## config.mk

```make
export PLATFORM = ihp-sg13g2
export DESIGN_NAME = dfd_trace_hop_sink
export DESIGN_NICKNAME = d
export VERILOG_FILES = /design/src/rtl/dfd_trace_hop_sink.sv
export SDC_FILE = /design/constraint.sdc
export NUM_CORES = 2
export LEC_CHECK = 0
export BUFFER_PORTS_ARGS = -buffer_cell sg13g2_buf_2
export CAP_MARGIN = 30
export CORE_MARGIN = 20
export CORE_UTILIZATION = 55
export CTS_BUF_LIST = sg13g2_buf_16
export DETAILED_ROUTE_END_ITERATION = 10
export PLACE_DENSITY = 0.82
export SYNTH_ARGS = -nofsm -noshare
export SYNTH_HDL_FRONTEND = slang
export SYNTH_SLANG_ARGS = --single-unit
```

## constraint.sdc

```tcl
create_clock -name clk -period 1.43 [get_ports clk]
set_clock_uncertainty 0.15 [all_clocks]
set_input_delay 0.2145 -clock clk [delete_from_list [all_inputs] [get_ports clk]]
set_output_delay 0.2145 -clock clk [all_outputs]
set_load 0.01 [all_outputs]
```

## src/rtl/dfd_trace_hop_sink.sv

```systemverilog
// Trace hop chain sink: buffers one-hot upstream packets, encodes the core index
// for the funnel, and drives backpressure, enabled-source mask and a flush/drain handshake.
module dfd_trace_hop_sink #(
  parameter int NUM_CORES_IN_PATH   = 4,
  parameter int DATA_WIDTH_IN_BYTES = 16,
  parameter int DATA_WIDTH          = DATA_WIDTH_IN_BYTES*8,
  parameter int FIFO_DEPTH          = 16,
  parameter int BP_SKID             = 8,
  parameter int FLUSH_QUIET_CYCLES  = 16
) (
  input  logic                                 clk,
  input  logic                                 reset_n,
  input  logic [NUM_CORES_IN_PATH-1:0]         upstrm_tr_vld,
  input  logic                                 upstrm_tr_src,
  input  logic [DATA_WIDTH-1:0]                upstrm_tr_data,
  output logic                                 upstrm_tr_ntrace_bp,
  output logic                                 upstrm_tr_dst_bp,
  output logic                                 upstrm_tr_ntrace_flush,
  output logic                                 upstrm_tr_dst_flush,
  output logic [NUM_CORES_IN_PATH-1:0]         upstrm_tr_enabled_srcs,
  input  logic [NUM_CORES_IN_PATH-1:0]         cfg_tr_enabled_srcs,
  output logic                                 funnel_tr_vld,
  input  logic                                 funnel_tr_rdy,
  output logic                                 funnel_tr_src,
  output logic [$clog2(NUM_CORES_IN_PATH)-1:0] funnel_tr_core_id,
  output logic [DATA_WIDTH-1:0]                funnel_tr_data,
  input  logic                                 funnel_ntrace_bp,
  input  logic                                 funnel_dst_bp,
  input  logic                                 funnel_ntrace_flush_req,
  input  logic                                 funnel_dst_flush_req,
  output logic                                 funnel_flush_done,
  output logic [2:0]                           err_sts,
  output logic [15:0]                          err_drop_cnt,
  input  logic                                 err_clr
);

  localparam int CW = $clog2(NUM_CORES_IN_PATH);
  localparam int PW = $clog2(FIFO_DEPTH);
  localparam logic [PW:0]                  AFULL_TH  = (PW+1)'(FIFO_DEPTH - BP_SKID);
  localparam logic [PW:0]                  FULL_TH   = (PW+1)'(FIFO_DEPTH);
  localparam logic [PW:0]                  CNT_ONE   = (PW+1)'(1);
  localparam logic [PW-1:0]                PTR_ONE   = PW'(1);
  localparam logic [NUM_CORES_IN_PATH-1:0] VLD_ONE   = NUM_CORES_IN_PATH'(1);
  localparam logic [7:0]                   QUIET_MAX = 8'(FLUSH_QUIET_CYCLES);

  typedef struct packed {
    logic                  src;
    logic [CW-1:0]         core_id;
    logic [DATA_WIDTH-1:0] data;
  } entry_t;

  typedef enum logic [1:0] {ST_IDLE, ST_FLUSH, ST_DRAIN, ST_DONE} st_t;

  entry_t        mem [FIFO_DEPTH];
  entry_t        wr_ent, head;
  logic [PW-1:0] wr_ptr, rd_ptr;
  logic [PW:0]   count;
  logic [CW-1:0] enc_id;
  logic          push, pop, push_ok, drop, full, empty, afull;
  logic          multi_vld, dis_src;
  st_t           state;
  logic          ntrace_flag, dst_flag;
  logic [7:0]    quiet;

  // Lowest set bit wins when several valids collide.
  always_comb begin
    enc_id = '0;
    for (int i = NUM_CORES_IN_PATH-1; i >= 0; i--)
      if (upstrm_tr_vld[i]) enc_id = CW'(i);
  end

  assign push      = |upstrm_tr_vld;
  assign multi_vld = |(upstrm_tr_vld & (upstrm_tr_vld - VLD_ONE));
  assign dis_src   = |(upstrm_tr_vld & ~upstrm_tr_enabled_srcs);
  assign full      = (count == FULL_TH);
  assign empty     = (count == '0);
  assign afull     = (count >= AFULL_TH);
  assign pop       = funnel_tr_vld & funnel_tr_rdy;
  assign push_ok   = push & (~full | pop);
  assign drop      = push & full & ~pop;

  assign wr_ent = '{src: upstrm_tr_src, core_id: enc_id, data: upstrm_tr_data};
  assign head   = mem[rd_ptr];

  // Head fields are masked so stale storage never leaks out while empty.
  assign funnel_tr_vld     = ~empty;
  assign funnel_tr_src     = funnel_tr_vld & head.src;
  assign funnel_tr_core_id = funnel_tr_vld ? head.core_id : '0;
  assign funnel_tr_data    = funnel_tr_vld ? head.data : '0;

  always_ff @(posedge clk)
    if (push_ok) mem[wr_ptr] <= wr_ent;

  always_ff @(posedge clk or negedge reset_n) begin
    if (!reset_n) begin
      wr_ptr <= '0;
      rd_ptr <= '0;
      count  <= '0;
    end else begin
      if (push_ok) wr_ptr <= wr_ptr + PTR_ONE;
      if (pop)     rd_ptr <= rd_ptr + PTR_ONE;
      case ({push_ok, pop})
        2'b10:   count <= count + CNT_ONE;
        2'b01:   count <= count - CNT_ONE;
        default: count <= count;
      endcase
    end
  end

  always_ff @(posedge clk or negedge reset_n) begin
    if (!reset_n) begin
      upstrm_tr_ntrace_bp    <= 1'b0;
      upstrm_tr_dst_bp       <= 1'b0;
      upstrm_tr_enabled_srcs <= '0;
    end else begin
      upstrm_tr_ntrace_bp    <= afull | funnel_ntrace_bp;
      upstrm_tr_dst_bp       <= afull | funnel_dst_bp;
      upstrm_tr_enabled_srcs <= cfg_tr_enabled_srcs;
    end
  end

  always_ff @(posedge clk or negedge reset_n) begin
    if (!reset_n) begin
      err_sts      <= '0;
      err_drop_cnt <= '0;
    end else if (err_clr) begin
      err_sts      <= '0;
      err_drop_cnt <= '0;
    end else begin
      err_sts <= err_sts | {drop, dis_src, multi_vld};
      if (drop && err_drop_cnt != 16'hFFFF) err_drop_cnt <= err_drop_cnt + 16'd1;
    end
  end

  // Flush handshake: hold flush toward the hops until upstream has been quiet
  // long enough and everything already buffered has reached the funnel.
  always_ff @(posedge clk or negedge reset_n) begin
    if (!reset_n) begin
      state                  <= ST_IDLE;
      ntrace_flag            <= 1'b0;
      dst_flag               <= 1'b0;
      quiet                  <= '0;
      upstrm_tr_ntrace_flush <= 1'b0;
      upstrm_tr_dst_flush    <= 1'b0;
      funnel_flush_done      <= 1'b0;
    end else begin
      case (state)
        ST_IDLE: begin
          funnel_flush_done <= 1'b0;
          if (funnel_ntrace_flush_req || funnel_dst_flush_req) begin
            ntrace_flag            <= funnel_ntrace_flush_req;
            dst_flag               <= funnel_dst_flush_req;
            upstrm_tr_ntrace_flush <= funnel_ntrace_flush_req;
            upstrm_tr_dst_flush    <= funnel_dst_flush_req;
            state                  <= ST_FLUSH;
          end
        end
        ST_FLUSH: begin
          upstrm_tr_ntrace_flush <= ntrace_flag;
          upstrm_tr_dst_flush    <= dst_flag;
          quiet                  <= '0;
          state                  <= ST_DRAIN;
        end
        ST_DRAIN: begin
          if (push)                  quiet <= '0;
          else if (quiet != 8'hFF)   quiet <= quiet + 8'd1;
          if (quiet == QUIET_MAX && empty) begin
            upstrm_tr_ntrace_flush <= 1'b0;
            upstrm_tr_dst_flush    <= 1'b0;
            funnel_flush_done      <= 1'b1;
            state                  <= ST_DONE;
          end else begin
            upstrm_tr_ntrace_flush <= ntrace_flag;
            upstrm_tr_dst_flush    <= dst_flag;
          end
        end
        default: begin
          funnel_flush_done <= 1'b0;
          ntrace_flag       <= 1'b0;
          dst_flag          <= 1'b0;
          state             <= ST_IDLE;
        end
      endcase
    end
  end

endmodule

```

==> flow_metrics.env <==
export IMPL_overflow=0
export IMPL_crit_type="register to primary output"
export IMPL_rows=152
export IMPL_cts_sinks=2149
export IMPL_cts_root_buf="buf_16"
export IMPL_layout_common_cells="2,193 x mux2_1, 2,144 x dfrbpq_1, 2,096 x tiehi"
export IMPL_io_buffer_count=304
export IMPL_power_leakage_nw=8432
export IMPL_powerDensity_nw_per_um2=1235
export IMPL_final_common_cell="mux2_1"
export IMPL_r2r_start="count[1]"
export IMPL_dieHeight_um=620.5
export IMPL_fmax_mhz=444.9
export IMPL_pre_cts_ws_ns=-0.6852
export IMPL_max_slew_margin_pct=86.77
export IMPL_die_w_um=620.5
export IMPL_remaining_drc_errors=0
export IMPL_drt_initial_drc_count=4040
export IMPL_ys_ff_latch=2149
export IMPL_wl_per_cell_um=39.82
export IMPL_setup_viol=2237
export IMPL_drt_total_wl_mm=403.0
export IMPL_htreeDepth=6
export IMPL_fillers=11080
export IMPL_rsz0062_at_grt="yes"
export IMPL_start_util_pct=55.59
export IMPL_status="finished, violations left"
export IMPL_diodes=0
export IMPL_arrival_ns=1.88
export IMPL_synth_cell_area_um2=185400
export IMPL_cts_tree="done"
export IMPL_yosysWarnings=1
export IMPL_synth_seq_area_share_pct=56.80
export IMPL_ff2ff_setup_slack_ns=-0.38
export IMPL_syn_instance_count=6489
export IMPL_drv_fanout=1
export IMPL_hp_class="register to register"
export IMPL_nNetsFinal=10230
export IMPL_max_cap_violations=0
export IMPL_drive_gt1_share_pct=18.28
export IMPL_avgSynthCellArea_um2=28.56
export IMPL_dp_hpwl_mm=257.8
export IMPL_final_antenna_net_count=0
export IMPL_rr_worst_depth=13
export IMPL_coreArea_um2=333400
export IMPL_slew_viol_final=0
export IMPL_min_period_ns=2.248
export IMPL_synthFlopType="dfrbpq_1"
export IMPL_antenna_found_initial=2
export IMPL_violations="fanout limit, setup timing"
export IMPL_endpoint_kind="primary output"
export IMPL_vias=65100
export IMPL_ir_drop_uv=35220
export IMPL_crit_required_ns=1.07
export IMPL_period_share_pct=157.2
export IMPL_crit_start="rd_ptr[0]"
export IMPL_gp_congestion=0.4950
export IMPL_first_pass_iters=6
export IMPL_dieArea_um2=385000
export IMPL_clock_latency_ns=0.46
export IMPL_grt_pass1_wl_mm=544.4
export IMPL_fin_ws_ns=-0.8179
export IMPL_grt_pass1_vias=67240
export IMPL_synth_cell_type_count=37
export IMPL_io_pins=305
export IMPL_n_tap_cell=0
export IMPL_areaGrowthSynthToFinish_pct=31.16
export IMPL_grt_usage_pct=11.81
export IMPL_cts_buffers=350
export IMPL_clkTransAtPathRegs_ns=0.03
export IMPL_utilization_pct=72.91
export IMPL_crit_path_start_kind="register"
export IMPL_vias_per_cell=6.431
export IMPL_r2r_end="mem[15][49]"
export IMPL_grt_max_degree=17
export IMPL_finalHoldViolations=0
export IMPL_cts_buffer_depth=4
export IMPL_tightest_slew_ns=0.3317
export IMPL_cp_endpoint="funnel_tr_data[3]"
export IMPL_cp_max_fo=8
## power breakdown
| group | internal [mW] | total, mW | switching (mW) |
|---|---|---|---|
| combinational | 67.1 | 107 | 39.8 |
| clock | 39.6 | 59.2 | 19.6 |
| sequential | 122 | 134 | 12.0 |
## per-stage QoR
step / power [mW] / cell area [µm²] / setup TNS, ns / std cells / hold WS (ns)
after floorplan: 192.9 / 200600 / -23.25 / 8584 / 0.09673
after global placement: 220.8 / 211400 / -528.61 / 9369 / 0.1212
after detailed placement: 223.9 / 211400 / -581.42 / 9372 / 0.1270
after CTS: 289.4 / 235300 / -636.43 / 9967 / 0.03050
after global routing: 309.4 / 243100 / -818.94 / 10120 / 0.04939
final: 300.3 / 243100 / -564.97 / 10120 / 0.1357
## routing by layer
metal   global-route usage (%)  wire length (µm)  part of all wire [%]
Metal2                   29.68            221900                    55
Metal5                0.009528               139                 0.034
Metal3                   18.44            163700                    41
Metal4                  0.1447             17280                   4.3
## logic make-up after synthesis
family	count (synthesis)	synth area share [%]
multiplexers	2726	32.33
flip-flops	2149	56.80
buffers and inverters	801	6.935
AND/OR/NAND/NOR	448	2.066
AO/OA/AOI/OAI	345	1.720
XOR/XNOR	19	0.1488
other	1	0.003916
## synth_stat cells (8+ instances only)
cell / instances / area, µm²
mux2_1: 2201 / 39930
dfrbpq_1: 2149 / 105300
mux4_1: 524 / 19970
buf_1: 334 / 2424
buf_8: 195 / 4600
o21ai_1: 180 / 1633
nand2_1: 173 / 1256
nor2b_1: 151 / 1370
a21oi_1: 148 / 1343
buf_2: 101 / 916.3
buf_16: 83 / 3765
buf_4: 74 / 1074
nor2_1: 31 / 225.0
nand3_1: 20 / 181.4
and2_1: 15 / 136.1
inv_1: 14 / 76.20
nand4_1: 14 / 152.4
nand2b_1: 12 / 108.9
xnor2_1: 11 / 159.7
xor2_1: 8 / 116.1
## worst min path at each step
stage / from / cells past startpoint / endpoint
after floorplan: cfg_tr_enabled_srcs[0] / 0 / upstrm_tr_enabled_srcs[0]
after global placement: mem[13][129] / 2 / mem[13][129]
after detailed placement: mem[6][128] / 2 / mem[6][128]
after CTS: upstrm_tr_vld[3] / 7 / err_sts[0]
after global routing: upstrm_tr_data[49] / 3 / mem[0][49]
final: mem[1][128] / 2 / mem[1][128]
## layout make-up
type	instances	area [µm²]	share of cell area [%]
Sequential cell	2149	105300	43.31
Clock inverter	1	10.89	0.004478
Clock buffer	389	17650	7.258
Tie cell	2096	15210	6.257
Multi-Input combinational cell	3538	68020	27.98
Timing Repair Buffer	1935	36850	15.16
Inverter	14	76.20	0.03135
## sequential cells by signal (all words and copies together), names as in the netlist, 2 cells and up
register / flops
wr_ptr: 4
mem: 2096
rd_ptr: 4
upstrm_tr_enabled_srcs: 4
state: 2
err_sts: 3
count: 5
err_drop_cnt: 16
quiet: 8
## worst max-delay path, cell delays in order, from the launching register on
cell      delay (ns)
dfrbpq_2        0.25
buf_16          0.12
buf_16          0.09
buf_16          0.09
buf_16          0.09
buf_16          0.08
buf_8           0.07
mux4_1          0.20
nor2b_2         0.11
a21oi_2         0.04
o21ai_1         0.15
buf_2           0.13
## what timing repair did
action / 4_1_cts / 5_1_grt
setup endpoints to repair: 2226 / 2247
endpoints found under the hold margin: 2124 / 0
hold buffers: 156 / 0
setup buffers: 59 / 166
resized for setup: 341 / 546
pin swaps: 74 / 101
Power figures use the tool's default switching activity.
